===== config.mk =====
export PLATFORM = ihp-sg13g2
export DESIGN_NAME = mu0_control
export DESIGN_NICKNAME = d
export VERILOG_FILES = /design/src/rtl/mu0_control_pkg.sv /design/src/rtl/mu0_control_decode.sv /design/src/rtl/mu0_control.sv
export SDC_FILE = /design/constraint.sdc
export NUM_CORES = 1
export LEC_CHECK = 0
export BUFFER_PORTS_ARGS = -buffer_cell sg13g2_buf_2
export CAP_MARGIN = 20
export CORE_AREA = 20 20 83 86
export DETAILED_ROUTE_END_ITERATION = 16
export DIE_AREA = 0 0 103 106
export PLACE_DENSITY = 0.39
export SLEW_MARGIN = 20
export SYNTH_ARGS = -nofsm -noshare
export SYNTH_HDL_FRONTEND = slang
export SYNTH_SLANG_ARGS = --single-unit

===== constraint.sdc =====
create_clock -name clk -period 0.95 [get_ports clk]
set_clock_uncertainty 0.2 [all_clocks]
set_input_delay 0.0475 -clock clk [delete_from_list [all_inputs] [get_ports clk]]
set_output_delay 0.0475 -clock clk [all_outputs]
set_load 0.005 [all_outputs]

===== src/rtl/mu0_control_pkg.sv =====
// Shared MU0 control definitions: opcodes, ALU function codes, FSM state codes,
// mux select meanings and the decoded control bundle.
package mu0_defs;

   localparam logic [3:0] OP_LDA = 4'h0;
   localparam logic [3:0] OP_STA = 4'h1;
   localparam logic [3:0] OP_ADD = 4'h2;
   localparam logic [3:0] OP_SUB = 4'h3;
   localparam logic [3:0] OP_JMP = 4'h4;
   localparam logic [3:0] OP_JGE = 4'h5;
   localparam logic [3:0] OP_JNE = 4'h6;
   localparam logic [3:0] OP_STP = 4'h7;

   typedef enum logic [1:0] {
      FS_PASS_Y = 2'b00,
      FS_ADD    = 2'b01,
      FS_INC_X  = 2'b10,
      FS_SUB    = 2'b11
   } alu_fs_e;

   typedef enum logic [1:0] {
      ST_FETCH = 2'b00,
      ST_EXEC  = 2'b01,
      ST_HALT  = 2'b10
   } state_e;

   localparam logic ADDR_PC = 1'b0;
   localparam logic ADDR_IR = 1'b1;
   localparam logic X_PC    = 1'b0;
   localparam logic X_ACC   = 1'b1;
   localparam logic Y_MEM   = 1'b0;
   localparam logic Y_IR    = 1'b1;

   typedef struct packed {
      logic       addr_sel;
      logic       x_sel;
      logic       y_sel;
      logic [1:0] alu_fs;
      logic       pc_en;
      logic       ir_en;
      logic       acc_en;
      logic       mem_rd;
      logic       mem_wr;
      logic       fetch;
      logic       halted;
   } ctrl_t;

   // Opcodes 0..3 touch memory in EXEC and therefore wait for mem_ack.
   function automatic logic is_mem_op(input logic [3:0] f);
      return (f == OP_LDA) || (f == OP_STA) || (f == OP_ADD) || (f == OP_SUB);
   endfunction

endpackage


===== src/rtl/mu0_control_decode.sv =====
// Combinational control decode: current state, opcode, flags and memory
// acknowledge to datapath selects, enables and memory requests.
module mu0_decode
   import mu0_defs::*;
(
   input  logic [1:0] state,
   input  logic [3:0] f,
   input  logic       n,
   input  logic       z,
   input  logic       mem_ack,
   output ctrl_t      ctrl
);

   always_comb begin
      ctrl = '0;
      case (state)
         ST_FETCH: begin
            ctrl.fetch    = 1'b1;
            ctrl.addr_sel = ADDR_PC;
            ctrl.mem_rd   = 1'b1;
            ctrl.x_sel    = X_PC;
            ctrl.alu_fs   = FS_INC_X;
            ctrl.ir_en    = mem_ack;
            ctrl.pc_en    = mem_ack;
         end
         ST_EXEC: begin
            case (f)
               OP_LDA: begin
                  ctrl.addr_sel = ADDR_IR;
                  ctrl.mem_rd   = 1'b1;
                  ctrl.y_sel    = Y_MEM;
                  ctrl.alu_fs   = FS_PASS_Y;
                  ctrl.acc_en   = mem_ack;
               end
               OP_STA: begin
                  ctrl.addr_sel = ADDR_IR;
                  ctrl.mem_wr   = 1'b1;
                  ctrl.x_sel    = X_ACC;
               end
               OP_ADD, OP_SUB: begin
                  ctrl.addr_sel = ADDR_IR;
                  ctrl.mem_rd   = 1'b1;
                  ctrl.x_sel    = X_ACC;
                  ctrl.y_sel    = Y_MEM;
                  ctrl.alu_fs   = (f == OP_ADD) ? FS_ADD : FS_SUB;
                  ctrl.acc_en   = mem_ack;
               end
               OP_JMP, OP_JGE, OP_JNE: begin
                  ctrl.y_sel  = Y_IR;
                  ctrl.alu_fs = FS_PASS_Y;
                  ctrl.pc_en  = (f == OP_JMP) ? 1'b1 :
                                (f == OP_JGE) ? ~n : ~z;
               end
               default: ;
            endcase
         end
         ST_HALT: ctrl.halted = 1'b1;
         default: ;
      endcase
   end

endmodule


===== src/rtl/mu0_control.sv =====
// MU0 fetch/execute sequencer: state register, next-state logic and the
// reset gate on the decoded controls.
//   state    | meaning
//   ST_FETCH | read instruction at PC, load IR, PC+1 on mem_ack
//   ST_EXEC  | execute IR; memory ops wait for mem_ack
//   ST_HALT  | stopped after STP, left only by reset
module mu0_control
   import mu0_defs::*;
(
   input  logic       clk,
   input  logic       reset_n,
   input  logic [3:0] F,
   input  logic       N,
   input  logic       Z,
   input  logic       mem_ack,
   output logic       addr_sel,
   output logic       x_sel,
   output logic       y_sel,
   output logic [1:0] alu_fs,
   output logic       pc_en,
   output logic       ir_en,
   output logic       acc_en,
   output logic       mem_rd,
   output logic       mem_wr,
   output logic       fetch,
   output logic       halted
);

   state_e state_q, state_d;
   ctrl_t  dec_ctrl;
   ctrl_t  out_ctrl;

   always_comb begin
      state_d = state_q;
      case (state_q)
         ST_FETCH: if (mem_ack) state_d = ST_EXEC;
         ST_EXEC: begin
            if (F == OP_STP)      state_d = ST_HALT;
            else if (!is_mem_op(F)) state_d = ST_FETCH;
            else if (mem_ack)      state_d = ST_FETCH;
         end
         ST_HALT:  state_d = ST_HALT;
         default:  state_d = ST_FETCH;
      endcase
   end

   always_ff @(posedge clk or negedge reset_n) begin
      if (!reset_n) state_q <= ST_FETCH;
      else          state_q <= state_d;
   end

   mu0_decode u_decode (
      .state   (state_q),
      .f       (F),
      .n       (N),
      .z       (Z),
      .mem_ack (mem_ack),
      .ctrl    (dec_ctrl)
   );

   // The FETCH read request must not escape while reset is held.
   always_comb begin
      out_ctrl = dec_ctrl;
      if (!reset_n) begin
         out_ctrl       = '0;
         out_ctrl.fetch = 1'b1;
      end
   end

   assign addr_sel = out_ctrl.addr_sel;
   assign x_sel    = out_ctrl.x_sel;
   assign y_sel    = out_ctrl.y_sel;
   assign alu_fs   = out_ctrl.alu_fs;
   assign pc_en    = out_ctrl.pc_en;
   assign ir_en    = out_ctrl.ir_en;
   assign acc_en   = out_ctrl.acc_en;
   assign mem_rd   = out_ctrl.mem_rd;
   assign mem_wr   = out_ctrl.mem_wr;
   assign fetch    = out_ctrl.fetch;
   assign halted   = out_ctrl.halted;

endmodule


===== ihp-sg13g2_excerpts/config.mk =====
# Excerpt of ihp-sg13g2/config.mk
# A value set with ?= is a default, which the design's own settings replace.
export DONT_USE_CELLS += \
sg13g2_lgcp_1 \
sg13g2_sighold \
sg13g2_slgcp_1 \
sg13g2_dfrbp_2
export IO_PLACER_V ?= Metal2
export IO_PLACER_H ?= Metal3
export MIN_ROUTING_LAYER    ?= Metal2
export MAX_ROUTING_LAYER    ?= Metal5

===== ihp-sg13g2_excerpts/tech.lef =====
# Excerpt of ihp-sg13g2/lef/sg13g2_tech.lef
LAYER Metal1
  TYPE ROUTING ;
  DIRECTION HORIZONTAL ;
  PITCH 0.42 ;
  WIDTH 0.16 ;
END Metal1
LAYER Metal2
  TYPE ROUTING ;
  DIRECTION VERTICAL ;
  PITCH 0.48 ;
  WIDTH 0.20 ;
END Metal2
LAYER Metal3
  TYPE ROUTING ;
  DIRECTION HORIZONTAL ;
  PITCH 0.42 ;
  WIDTH 0.20 ;
END Metal3
LAYER Metal4
  TYPE ROUTING ;
  DIRECTION VERTICAL ;
  PITCH 0.48 ;
  WIDTH 0.20 ;
END Metal4
LAYER Metal5
  TYPE ROUTING ;
  DIRECTION HORIZONTAL ;
  PITCH 0.42 ;
  WIDTH 0.20 ;
END Metal5
# Excerpt of ihp-sg13g2/lef/sg13g2_stdcell.lef
SITE CoreSite
  CLASS CORE ;
  SIZE 0.48 BY 3.78 ;
END CoreSite

===== ihp-sg13g2_excerpts/setRC.tcl =====
# Excerpt of ihp-sg13g2/setRC.tcl
# Resistance in kohm and capacitance in pF, per um of wire. Final timing uses extracted values instead.
set_layer_rc -layer Metal2 -resistance 2.53519E-03 -capacitance 1.69121E-04
set_layer_rc -layer Metal3 -resistance 1.54329E-03 -capacitance 1.82832E-04
set_layer_rc -layer Metal4 -resistance 6.31424E-04 -capacitance 1.66454E-04
set_layer_rc -layer Metal5 -resistance 6.84051E-04 -capacitance 8.57431E-05
set_wire_rc -signal -resistance 2.07259E-03 -capacitance 1.73072E-04
set_wire_rc -clock -resistance 2.48603E-03 -capacitance 1.44812E-04

===== ihp-sg13g2_excerpts/cells.lib =====
/* Excerpt of the cell library that the flow read, with its values unchanged. It holds, for a
   selection of cell families, the type with the most instances after synthesis (run 1). It also
   covers part of the worst setup path after synthesis (run 1). Some of that path's arcs have their
   delay table, with only the index points near the path's slews and loads. Other cells, attributes
   and tables are omitted. */
/* ihp-sg13g2/lib/sg13g2_stdcell_typ_1p20V_25C.lib */
library (sg13g2_stdcell_typ_1p20V_25C) {
  delay_model : table_lookup;
  capacitive_load_unit (1,pf);
  leakage_power_unit : "1pW";
  time_unit : "1ns";
  voltage_unit : "1V";
  nom_temperature : 25;
  nom_voltage : 1.2;
  operating_conditions (sg13g2_stdcell_typ_1p20V_25C) {
    process : 1;
    temperature : 25;
    voltage : 1.2;
  }
  lu_table_template (TIMING_DELAY_7x7ds1) {
    variable_1 : input_net_transition;
    variable_2 : total_output_net_capacitance;
  }
  cell (sg13g2_and2_1) {
    area : 9.072;
    cell_leakage_power : 137.61;
    pin (X) {
      direction : "output";
      function : "(A*B)";
      max_capacitance : 0.3;
      timing () {
        related_pin : "B";
        timing_sense : positive_unate;
        timing_type : combinational;
        cell_rise (TIMING_DELAY_7x7ds1) {
          index_1 ("0.0186, 0.0966");
          index_2 ("0.001, 0.0234");
          values ( \
            "0.0708644, 0.139707", \
            "0.101782, 0.171414" \
          );
        }
      }
    }
    pin (A) {
      direction : "input";
      capacitance : 0.00254256;
      rise_capacitance : 0.00254437;
      fall_capacitance : 0.00254074;
    }
    pin (B) {
      direction : "input";
      capacitance : 0.00253612;
      rise_capacitance : 0.0025895;
      fall_capacitance : 0.00248274;
    }
  }
  cell (sg13g2_dfrbpq_1) {
    area : 48.9888;
    pin (Q) {
      direction : "output";
      function : "IQ";
      max_capacitance : 0.3;
      timing () {
        related_pin : "CLK";
        timing_sense : non_unate;
        timing_type : rising_edge;
        cell_rise (TIMING_DELAY_7x7ds1) {
          index_1 ("0.0186, 0.0966, 0.174");
          index_2 ("0.001, 0.0234");
          values ( \
            "0.156312, 0.221556", \
            "0.193883, 0.259702", \
            "0.219552, 0.28525" \
          );
        }
      }
    }
    pin (CLK) {
      direction : "input";
      capacitance : 0.00276968;
      rise_capacitance : 0.00296935;
      fall_capacitance : 0.00253673;
    }
    pin (D) {
      direction : "input";
      capacitance : 0.00141962;
      rise_capacitance : 0.00140953;
      fall_capacitance : 0.00142972;
    }
    pin (RESET_B) {
      direction : "input";
      capacitance : 0.00508666;
      rise_capacitance : 0.00509659;
      fall_capacitance : 0.00507838;
    }
    ff (IQ,IQN) {
      clear : "RESET_B'";
      clocked_on : "CLK";
      next_state : "D";
    }
  }
  cell (sg13g2_inv_2) {
    area : 7.2576;
    pin (Y) {
      direction : "output";
      function : "!(A)";
      max_capacitance : 0.6;
      timing () {
        related_pin : "A";
        timing_sense : negative_unate;
        timing_type : combinational;
        cell_rise (TIMING_DELAY_7x7ds1) {
          index_1 ("0.0186, 0.0966, 0.174");
          index_2 ("0.001, 0.0468");
          values ( \
            "0.0178818, 0.0843021", \
            "0.0336635, 0.126716", \
            "0.0413265, 0.160105" \
          );
        }
      }
    }
    pin (A) {
      direction : "input";
      capacitance : 0.00567488;
      rise_capacitance : 0.0057764;
      fall_capacitance : 0.00557335;
    }
  }
  cell (sg13g2_nand3_1) {
    area : 9.072;
    cell_leakage_power : 87.1848;
    pin (Y) {
      direction : "output";
      function : "!(A*B*C)";
      max_capacitance : 0.3;
      timing () {
        related_pin : "B";
        timing_sense : negative_unate;
        timing_type : combinational;
        cell_fall (TIMING_DELAY_7x7ds1) {
          index_1 ("0.0186, 0.0966, 0.174");
          index_2 ("0.001, 0.0234");
          values ( \
            "0.0533148, 0.188643", \
            "0.0793009, 0.223065", \
            "0.0964369, 0.254611" \
          );
        }
      }
    }
    pin (A) {
      direction : "input";
      capacitance : 0.00287977;
      rise_capacitance : 0.00291574;
      fall_capacitance : 0.0028438;
    }
    pin (B) {
      direction : "input";
      capacitance : 0.00300949;
      rise_capacitance : 0.00311491;
      fall_capacitance : 0.00290407;
    }
    pin (C) {
      direction : "input";
      capacitance : 0.00297917;
      rise_capacitance : 0.00310025;
      fall_capacitance : 0.00285809;
    }
  }
  cell (sg13g2_nor2_1) {
    area : 7.2576;
    cell_leakage_power : 82.9235;
    pin (Y) {
      direction : "output";
      function : "!(A+B)";
      max_capacitance : 0.3;
    }
    pin (A) {
      direction : "input";
      capacitance : 0.00304068;
      rise_capacitance : 0.00301218;
      fall_capacitance : 0.00306918;
    }
    pin (B) {
      direction : "input";
      capacitance : 0.00291906;
      rise_capacitance : 0.00299277;
      fall_capacitance : 0.00284534;
    }
  }
  cell (sg13g2_nor2b_2) {
    area : 12.7008;
    pin (Y) {
      direction : "output";
      function : "!(A+!B_N)";
      max_capacitance : 0.6;
      timing () {
        related_pin : "B_N";
        timing_sense : positive_unate;
        timing_type : combinational;
        cell_rise (TIMING_DELAY_7x7ds1) {
          index_1 ("0.0186, 0.0966");
          index_2 ("0.001, 0.0468");
          values ( \
            "0.0785573, 0.213982", \
            "0.116584, 0.252127" \
          );
        }
      }
    }
    pin (A) {
      direction : "input";
      capacitance : 0.00567165;
      rise_capacitance : 0.00582798;
      fall_capacitance : 0.00551533;
    }
    pin (B_N) {
      direction : "input";
      capacitance : 0.00268047;
      rise_capacitance : 0.00272502;
      fall_capacitance : 0.00263592;
    }
  }
  cell (sg13g2_o21ai_1) {
    area : 9.072;
    cell_leakage_power : 126.64;
    pin (Y) {
      direction : "output";
      function : "!((A1+A2)*B1)";
      max_capacitance : 0.3;
    }
    pin (A1) {
      direction : "input";
      capacitance : 0.00337155;
      rise_capacitance : 0.00346418;
      fall_capacitance : 0.00327892;
    }
    pin (A2) {
      direction : "input";
      capacitance : 0.0033406;
      rise_capacitance : 0.00352754;
      fall_capacitance : 0.00315366;
    }
    pin (B1) {
      direction : "input";
      capacitance : 0.00320963;
      rise_capacitance : 0.00329962;
      fall_capacitance : 0.00311964;
    }
  }
}

=== Cells and area after synthesis (run 1), for the excerpt's cell types ===
{| class="wikitable"
|+ Cells by type
! cell type !! number !! area (um^2)
|-
| o21ai_1 || 5 || 45.4
|-
| nor2_1 || 5 || 36.3
|-
| nand3_1 || 4 || 36.3
|-
| and2_1 || 3 || 27.2
|-
| dfrbpq_1 || 2 || 98.0
|-
| nor2b_2 || 1 || 12.7
|-
| inv_2 || 1 || 7.3
|-
| other types (7) || 14 || 114.3
|-
| all cells || 35 || 377.4
|}

=== Cell delays on the worst setup path before layout (run 1) ===
OpenSTA, ideal clock, no wires.

* Path kind: register to output
* Launch clock arrival: 0.0000 ns

{| class="wikitable"
|+ Arc by arc
! cell type !! timing arc !! edge in and out !! input transition (ns) !! output load (pF) !! arc delay (ns) !! arrival at the output (ns)
|-
| dfrbpq_1 || CLK->Q || rise->rise || 0.0000 || 0.0178 || 0.1963 || 0.1963
|-
| nor2b_2 || B_N->Y || rise->rise || 0.0818 || 0.0094 || 0.1341 || 0.3304
|-
| nand3_1 || B->Y || rise->fall || 0.0633 || 0.0182 || 0.1760 || 0.5064
|-
| inv_2 || A->Y || fall->rise || 0.1720 || 0.0101 || 0.0647 || 0.5711
|-
| and2_1 || B->X || rise->rise || 0.0533 || 0.0050 || 0.0970 || 0.6681
|}

* Arrival: 0.6681 ns
* Required time: 0.7025 ns
* Setup slack: 0.0344 ns

==> results of run 1 <==
## path summary, 6_finish.rpt
path | slack [ns] | cells after the start | endpoint
setup / recovery | -0.1 | 5 | alu_fs[1]
hold / removal | -0.04 | 4 | state_q[1]$_DFFE_PN0P_
setup reg to reg | 0.06 | 5 | state_q[1]$_DFFE_PN0P_
hold reg to reg | 0.19 | 2 | state_q[0]$_DFFE_PN0P_
max in group asynchronous | 0.21 | 2 | state_q[1]$_DFFE_PN0P_
min in group asynchronous | 0.32 | 2 | state_q[0]$_DFFE_PN0P_
## cell families after synthesis
| family | after synthesis |
|---|---|
| DFF | 2 |
| AOI/OAI and AO/OA | 7 |
| buffers and inverters | 4 |
| and+or+nand+nor | 22 |
## cells in the mapped netlist, drive strengths merged
| cell | count | area share (%) |
|---|---|---|
| nand2b | 1 | 2.4 |
| nand3 | 4 | 9.6 |
| nor3 | 1 | 2.4 |
| and2 | 3 | 7.2 |
| nand4 | 1 | 2.9 |
| nor2b | 5 | 13 |
| o21ai | 5 | 12 |
| nand2 | 2 | 3.8 |
| dfrbpq | 2 | 26 |
| nor2 | 5 | 9.6 |
| inv | 4 | 6.3 |
| a21oi | 2 | 4.8 |
## tightest hold or removal path: cells and delay by family
| kind | cells | cell delay (ns) |
|---|---|---|
| compound gates | 1 | 0.04 |
| simple gates | 2 | 0.09 |
| buf+inv | 1 | 0.06 |
## where the power goes
part / internal, mW / total [mW] / switching, mW
logic: 0.0645 / 0.119 / 0.0542
registers: 0.126 / 0.128 / 0.00251
clock network: 0.0611 / 0.0896 / 0.0283
total: 0.251 / 0.336 / 0.0851
## stage by stage
| step | worst slack (ns) | instances | cell area, um2 |
|---|---|---|---|
| after floorplan | 0.0344 | 35 | 377 |
| after global placement | 0.00290 | 59 | 590 |
| after detailed placement | -0.0200 | 59 | 590 |
| after CTS | -0.112 | 73 | 740 |
| after global routing | -0.174 | 72 | 742 |
| final | -0.0985 | 72 | 742 |
## repair_timing
item                       4_1_cts  5_1_grt
hold endpoints to repair         4        1
pin swaps                        7        3
resized for setup                2        5
setup endpoints to repair       10       14
setup buffers                    7        1
## metal layers
layer	vias to the layer above	routed length (um)	track usage (%)
Metal5	-	0	0
Metal4	0	0	0
Metal3	0	709	3.82
Metal2	133	864	4.97
Metal1	194	-	-
## final cells by class
type	instances	area share, %
clock buffer	3	3.67
inverter	4	3.67
multi-input combinational	29	36.2
sequential	2	13.2
timing repair buffer	34	43.3
==> results.toml, run 1 <==
[pwr]
p_total_mw = 0.336
ir_drop_v = 0.00227
power_density_nw_per_um2 = 453
p_leak_nw = 192

[drt]
dr.first_iter.drc_count = 43
wl_mm = 1.57
vias_per_cell = 4.54
num_vias = 327
routedWlPerCell_um = 21.8
dr.pass1.iters = 2
postRouteAntennaNets = 0
drc = 0

[sta]
maxSlewHeadroom_pct = 95.1
max_freq_mhz = 954
fin_crit_sh_pct = 110
setup_tns_ns = -0.672
layout_setup_ws_ns = -0.0985
hold_viol = 2
period_needed_ns = 1.05
worst_slew_pin_slew_ns = 0.123
whs_ns = -0.0413
slew_viol_final = 0
rsz0062_at_grt = "true"
drv_fanout = 0
setup_viol = 10

[place]
place.port_buffers = 20
dpl.hpwl_mm = 1.26
gp_congestion = 0.522

[synth]
synth_cells = 35
synth-seq-cells = 2
synth-seq-area-share_pct = 26.0
synthXorXnorAreaFrac_pct = 0
synth_nets = 44
yosys.area_share.simple_pct = 51.0
synth.area.mux_share_pct = 0
synth_compound_area_share_pct = 16.8
syn_area_per_cell_um2 = 10.8
syn_area_um2 = 377
ys_types = 14
synth_comb_area_leader = "simple AND/OR/NAND/NOR gates"
ys_warn_count = 1

[setup_path]
worst-path-buf-inv = 2
worstSetupEndpointType = "output port"
cp_max_fo = 5
worstSetupStartpoint = "state_q[0]$_DFFE_PN0P_"
critPathKind = "flop to output port"
cp_top_family = "buffers and inverters"
critPathSlowestCell = "dfrbpq_1"
cp-start-kind = "flop"
cpMostUsedCell = "buf_2"
arrival_ns = 0.80
rr_startpoint = "state_q[0]$_DFFE_PN0P_"
max_stage_delay_ns = 0.17
path_cells = "nor2b_2, nand3_1, buf_2, o21ai_1, buf_2"
required_ns = 0.70

[cts]
cts_buffer_depth = 2
htreeDepth = 1
cts_tree = "built"
cts_hold_buffers = 4
clk_latency_ns = 0.13
clk_pin_slew_ns = 0.02
cts-root-buf = "buf_2"
clock-sinks = 2
cts_buffers = 3

[final_layout]
seq_area_um2 = 98.0
antenna_cells = 0
mostFrequentLayoutCells = "25 x buf_2, 8 x buf_1, 5 x o21ai_1"
n_fill_cell = 287
final_common_cell = "buf_2"
top_register = "state_q"
largest_register_ffs = 2
top_regs = "state_q x2"
post-route-util_pct = 19.7
syn_to_final_growth_pct = 96.6
multi_input_area_um2 = 269
fin_nets = 83
drive_gt1_share_pct = 44.4

[run_status]
failed_checks = "hold timing, setup timing"
status = "finished, violations left"

[global_route]
grtUsageTotal_pct = 2.16
grt_max_degree = 8
antenna_found_initial = 0
grt_pass1_vias = 369
grt_pass1_wl_mm = 2.35
overflow = 0

[floorplan]
rows = 16
start_util_pct = 10.0
die_height_um = 106
die_area_um2 = 10900
n_tap_cell = 0
io_pins = 21
coreArea_um2 = 3770
die_x_um = 103

[job]
max_cap_viol_count = 0

[min_path]
worstHoldStart = "F[3]"
hold_path.class = "primary input to flop"
Power figures use the tool's default switching activity.
==> inputs of run 2 (changes only) <==
Settings changed: ABC_AREA set to 1, CELL_PAD_IN_SITES_DETAIL_PLACEMENT set to 1, CELL_PAD_IN_SITES_GLOBAL_PLACEMENT set to 2, PLACE_DENSITY 0.39 to 0.6.
==> results.toml, run 2 <==
[run_status]
status = "finished, violations left"
failed_checks = "setup timing"

[final_layout]
drive_gt1_share_pct = 48.7
layout.cells.non_filler = 78
syn_to_final_growth_pct = 80.7
fin_nets = 89
top_register = "state_q"
largest_register_ffs = 2
top_regs = "state_q x2"
mostFrequentLayoutCells = "23 x buf_2, 11 x buf_1, 9 x inv_1"
antenna_cells = 0
post-route-util_pct = 21.1
n_fill_cell = 315
final_common_cell = "buf_2"

[synth]
ys_warn_count = 1
synth-seq-cells = 2
synth_common_cells = "9 x inv_1, 6 x nand2_1, 4 x nor2_1, 4 x o21ai_1"
syn_area_per_cell_um2 = 10.8
synth_top_area_cell = "dfrbpq_1"
synth_flop_cell = "dfrbpq_1"
synth_top_cells_by_area = "dfrbpq_1 22%, inv_1 11%, nand2_1 9.9%"
yosysTopAreaCellShare_pct = 22.2
synth_cells = 41
yosysMostFrequentCell = "inv_1"
ys_types = 15
synth_nets = 50
syn_area_um2 = 441
synth-seq-area-share_pct = 22.2

[sta]
worst_slew_pin_slew_ns = 0.108
hold_viol = 0
period_needed_ns = 1.06
drv_fanout = 0
layout_setup_ws_ns = -0.114
slew_viol_final = 0
whs_ns = 0.0506
maxSlewHeadroom_pct = 95.7
setup_viol = 11
rsz0062_at_grt = "true"
fin_crit_sh_pct = 112
max_freq_mhz = 940

[global_route]
grt_max_degree = 8
overflow = 0
grtUsageTotal_pct = 2.24
antenna_found_initial = 0
grt_pass1_vias = 393
grt_pass1_wl_mm = 2.53

[place]
place.port_buffers = 20
gp_congestion = 0.487
dpl.hpwl_mm = 1.36
dpl.cell_count = 66

[drt]
postRouteAntennaNets = 0
num_vias = 335
dr.first_iter.drc_count = 8
routedWlPerCell_um = 21.3
vias_per_cell = 4.29
wl_mm = 1.66
drc = 0
dr.pass1.iters = 3

[setup_path]
required_ns = 0.70
cp_max_fo = 7
path_cells = "inv_4, nand2_2, nor3_2, nand2_2, buf_1, nor2_2, buf_2"
worst-path-buf-inv = 3
rr_worst_depth = 5
worstSetupEndpointType = "output port"
rr_endpoint = "state_q[1]$_DFFE_PN0P_"
cp-start-kind = "flop"
path_depth = 7
rrSetupSlack_ns = 0.06
critPathSlowestCell = "dfrbpq_2"
rr_startpoint = "state_q[1]$_DFFE_PN0P_"
arrival_ns = 0.82
cp_top_family = "simple AND/OR/NAND/NOR gates"
critPathKind = "flop to output port"
worstSetupStartpoint = "state_q[1]$_DFFE_PN0P_"
max_stage_delay_ns = 0.19
cpMostUsedCell = "nand2_2"

[pwr]
ir_drop_v = 0.000676
power_density_nw_per_um2 = 455
p_leak_nw = 180
p_total_mw = 0.362

[cts]
htreeDepth = 1
cts_buffers = 3
clock-sinks = 2
clk_pin_slew_ns = 0.02
clk_latency_ns = 0.13
cts_buffer_depth = 2
cts-root-buf = "buf_2"
cts_tree = "built"

[min_path]
worstHoldStart = "F[2]"
holdPathEnd = "state_q[0]$_DFFE_PN0P_"
hold_path.class = "primary input to flop"
hold_depth = 4

[floorplan]
n_tap_cell = 0
die_x_um = 103
rows = 16
die_area_um2 = 10900
coreArea_um2 = 3770
start_util_pct = 11.7
die_height_um = 106
io_pins = 21

[job]
max_cap_viol_count = 0
==> run 2: timing repair <==
action	CTS	global route
hold buffers	3	0
gates resized for setup	4	2
pin swaps	2	1
setup buffers	8	1
hold endpoints to repair	4	0
setup endpoints to repair	10	14
==> run 2: worst max-delay path by stage <==
stage,slack (ns),endpoint
final,-0.11,alu_fs[0]
after global routing,-0.19,alu_fs[0]
after CTS,-0.12,alu_fs[0]
after detailed placement,0.005,acc_en
after global placement,0.02,acc_en
after floorplan,0.13,pc_en
==> run 2: cells by family (layout without fill, tap and decap cells) <==
| family | after synthesis | after routing | synth area share (%) |
|---|---|---|---|
| buf+inv | 10 | 47 | 13.6 |
| compound gates | 4 | 4 | 8.23 |
| simple gates | 24 | 24 | 51.4 |
| flops | 2 | 2 | 22.2 |
| mux | 1 | 1 | 4.53 |
==> run 2: layout make-up <==
cell class	instances	area (um2)	area share, %
Timing Repair Buffer	34	310	39.0
Sequential cell	2	102	12.8
Inverter	10	59.9	7.52
Multi-Input combinational cell	29	298	37.4
Clock buffer	3	27.2	3.42
==> run 2: routing by layer <==
metal | GRT usage, % | wire length (um) | up-vias | share of wire [%]
Metal5 | 0 | 0 | - | 0
Metal4 | 0 | 0 | 0 | 0
Metal3 | 3.72 | 723 | 0 | 43
Metal2 | 5.52 | 941 | 134 | 57
Metal1 | - | - | 201 | -
==> run 2: worst reg2reg max path, stage delays in order (launching register included) <==
cell and delay [ns]:
dfrbpq_2 0.20, buf_1 0.08, buf_1 0.08, nand2b_1 0.07
buf_1 0.08, o21ai_1 0.05
==> run 2: stage by stage <==
step                area [um2]  setup slack [ns]  setup TNS (ns)
floorplan                  441             0.132               0
global placement           659            0.0234               0
detailed placement         659           0.00488               0
CTS                        804            -0.122          -0.990
global route               797            -0.186           -1.67
finish                     797            -0.114          -0.792
==> run 2: power breakdown <==
part / switching, mW / internal [mW]
sequential: 0.00599 / 0.131
clock: 0.0298 / 0.0612
combinational: 0.0604 / 0.0743
total: 0.0962 / 0.266
==> inputs of run 3 (changes only) <==
Settings changed: BUFFER_PORTS_ARGS -buffer_cell sg13g2_buf_2 to unset, DONT_BUFFER_PORTS set to 1, PLACE_DENSITY 0.6 to 0.47.
==> results.toml, run 3 (synthesis results as in run 2) <==
[run_status]
status = "finished, violations left"
failed_checks = "hold timing, setup timing"

[min_path]
worstHoldStart = "F[3]"
hold_depth = 4
holdPathEnd = "state_q[1]$_DFFE_PN0P_"
hold_path.class = "primary input to flop"

[job]
max_cap_viol_count = 0

[place]
dpl.cell_count = 47
dpl.hpwl_mm = 1.27
place.port_buffers = 0
pre_cts_ws_ns = -0.0129
gp_congestion = 0.504

[setup_path]
path_depth = 6
path_cells = "inv_4, nand2_2, nor3_2, nand2_2, buf_1, nor3_2"
rr_endpoint = "state_q[0]$_DFFE_PN0P_"
critPathSlowestCell = "dfrbpq_2"
worstSetupEndpointType = "output port"
required_ns = 0.70
cp_max_fo = 5
cp-start-kind = "flop"
cp_top_family = "simple AND/OR/NAND/NOR gates"
critPathKind = "flop to output port"
rrSetupSlack_ns = 0.07
rr_worst_depth = 4
rr_startpoint = "state_q[1]$_DFFE_PN0P_"
arrival_ns = 0.77
worst-path-buf-inv = 2
max_stage_delay_ns = 0.19

[floorplan]
die_height_um = 106
rows = 16
start_util_pct = 11.7
die_x_um = 103
n_tap_cell = 0
die_area_um2 = 10900
coreArea_um2 = 3770
io_pins = 21

[sta]
layout_setup_ws_ns = -0.0655
slew_viol_final = 0
rsz0062_at_grt = "true"
period_needed_ns = 1.02
max_freq_mhz = 985
worst_slew_pin_slew_ns = 0.124
fin_crit_sh_pct = 107
maxSlewHeadroom_pct = 95.1
setup_viol = 10
whs_ns = -0.0623
hold_viol = 3
drv_fanout = 0

[final_layout]
drive_gt1_share_pct = 46.7
final_common_cell = "inv_1"
mostFrequentLayoutCells = "8 x inv_1, 7 x buf_2, 7 x buf_1"
antenna_cells = 0
largest_register_ffs = 2
layout.cells.non_filler = 60
top_register = "state_q"
post-route-util_pct = 18.0
n_fill_cell = 308
fin_nets = 71
syn_to_final_growth_pct = 53.9
top_regs = "state_q x2"

[pwr]
switching_power_mw = 0.0884
pwr-share-seq_pct = 40.6
switching_share_pct = 26.1
p_leak_nw = 190
ir_drop_v = 0.000641
p_int_mw = 0.250
combPwrFrac_pct = 33.0
power_density_nw_per_um2 = 499
clkPwrFrac_pct = 26.5

[global_route]
grt_pass1_vias = 356
grtUsageTotal_pct = 2.12
antenna_found_initial = 0
grtUsagemetal2_pct = 5.61
metal4_usage_pct = 0
metal3_usage_pct = 3.23
grt_max_degree = 6
busiest_layer = "Metal2"
grt_pass1_wl_mm = 2.37
overflow = 0

[cts]
htreeDepth = 1
cts_buffers = 3
clk_pin_slew_ns = 0.03
cts-root-buf = "buf_2"
clock-sinks = 2
cts_buffer_depth = 2
cts_tree = "built"
clk_latency_ns = 0.13

[drt]
drc = 0
postRouteAntennaNets = 0
dr.first_iter.drc_count = 15
vias_per_cell = 4.80
num_vias = 288
routedWlPerCell_um = 26.7
dr.pass1.iters = 3
wl_mm = 1.60
-- run 3: cell count changes in the layout (fill, tap and decap cells not counted) --
| cell | before | now |
|---|---|---|
| buf_1 | 11 | 7 |
| inv_2 | 0 | 1 |
| nor2_2 | 4 | 6 |
| nor3_1 | 1 | 0 |
| buf_2 | 23 | 7 |
| nor2_1 | 2 | 0 |
| dlygate4sd3_1 | 3 | 5 |
| nor3_2 | 2 | 3 |
| nor2b_1 | 2 | 0 |
| inv_1 | 9 | 8 |
| nor2b_2 | 0 | 2 |
-- run 3: metrics by stage --
step                      hold WS (ns)  power, mW  setup TNS (ns)  cell area [um2]
final                          -0.0623      0.339          -0.389              679
after global routing           -0.0427      0.366           -1.14              679
after global placement         -0.0541      0.218         -0.0172              484
after CTS                      -0.0950      0.339          -0.879              633
after floorplan                -0.0714      0.191               0              441
after detailed placement       -0.0542      0.218         -0.0250              484
-- run 3: power by group through the flow --
| stage | Clock (mW) | Sequential [mW] | Combinational, mW |
|---|---|---|---|
| final | 0.0898 | 0.137 | 0.112 |
| after global routing | 0.103 | 0.138 | 0.125 |
| after CTS | 0.0945 | 0.137 | 0.107 |
| after detailed placement | 0 | 0.136 | 0.0818 |
| after global placement | 0 | 0.136 | 0.0816 |
| after floorplan | 0 | 0.135 | 0.0558 |
-- run 3: worst max path at each step --
stage | startpoint | endpoint
3_3_place_gp | state_q[1]$_DFFE_PN0P_ | x_sel
4_1_cts | state_q[1]$_DFFE_PN0P_ | alu_fs[0]
3_5_place_dp | state_q[1]$_DFFE_PN0P_ | x_sel
6_report | state_q[1]$_DFFE_PN0P_ | acc_en
5_1_grt | state_q[1]$_DFFE_PN0P_ | alu_fs[0]
2_1_floorplan | state_q[1]$_DFFE_PN0P_ | pc_en
-- run 3: area by class of cell --
type / instances / area (um2) / area share (%)
Inverter: 10 / 61.7 / 9.09
Timing Repair Buffer: 16 / 169 / 24.9
Sequential cell: 2 / 102 / 15.0
Multi-Input combinational cell: 29 / 319 / 47.1
Clock buffer: 3 / 27.2 / 4.01
-- run 3: routing by layer --
metal / wire (um) / up-vias
Metal5: 0 / -
Metal4: 0 / 0
Metal3: 620 / 0
Metal2: 981 / 125
Metal1: - / 163
-- run 3: timing repair --
action | 4_1_cts | 5_1_grt
resized for setup | 13 | 3
setup buffers | 3 | 3
setup endpoints to repair | 10 | 11
pin swaps | 2 | 4
hold buffers | 4 | 1
hold endpoints to repair | 6 | 2
-- run 3: worst register-to-register path, stage delays in order, from the launching register on --
cell	delay (ns)
dfrbpq_2	0.20
buf_1	0.11
nor2_2	0.06
buf_1	0.07
mux2_2	0.12
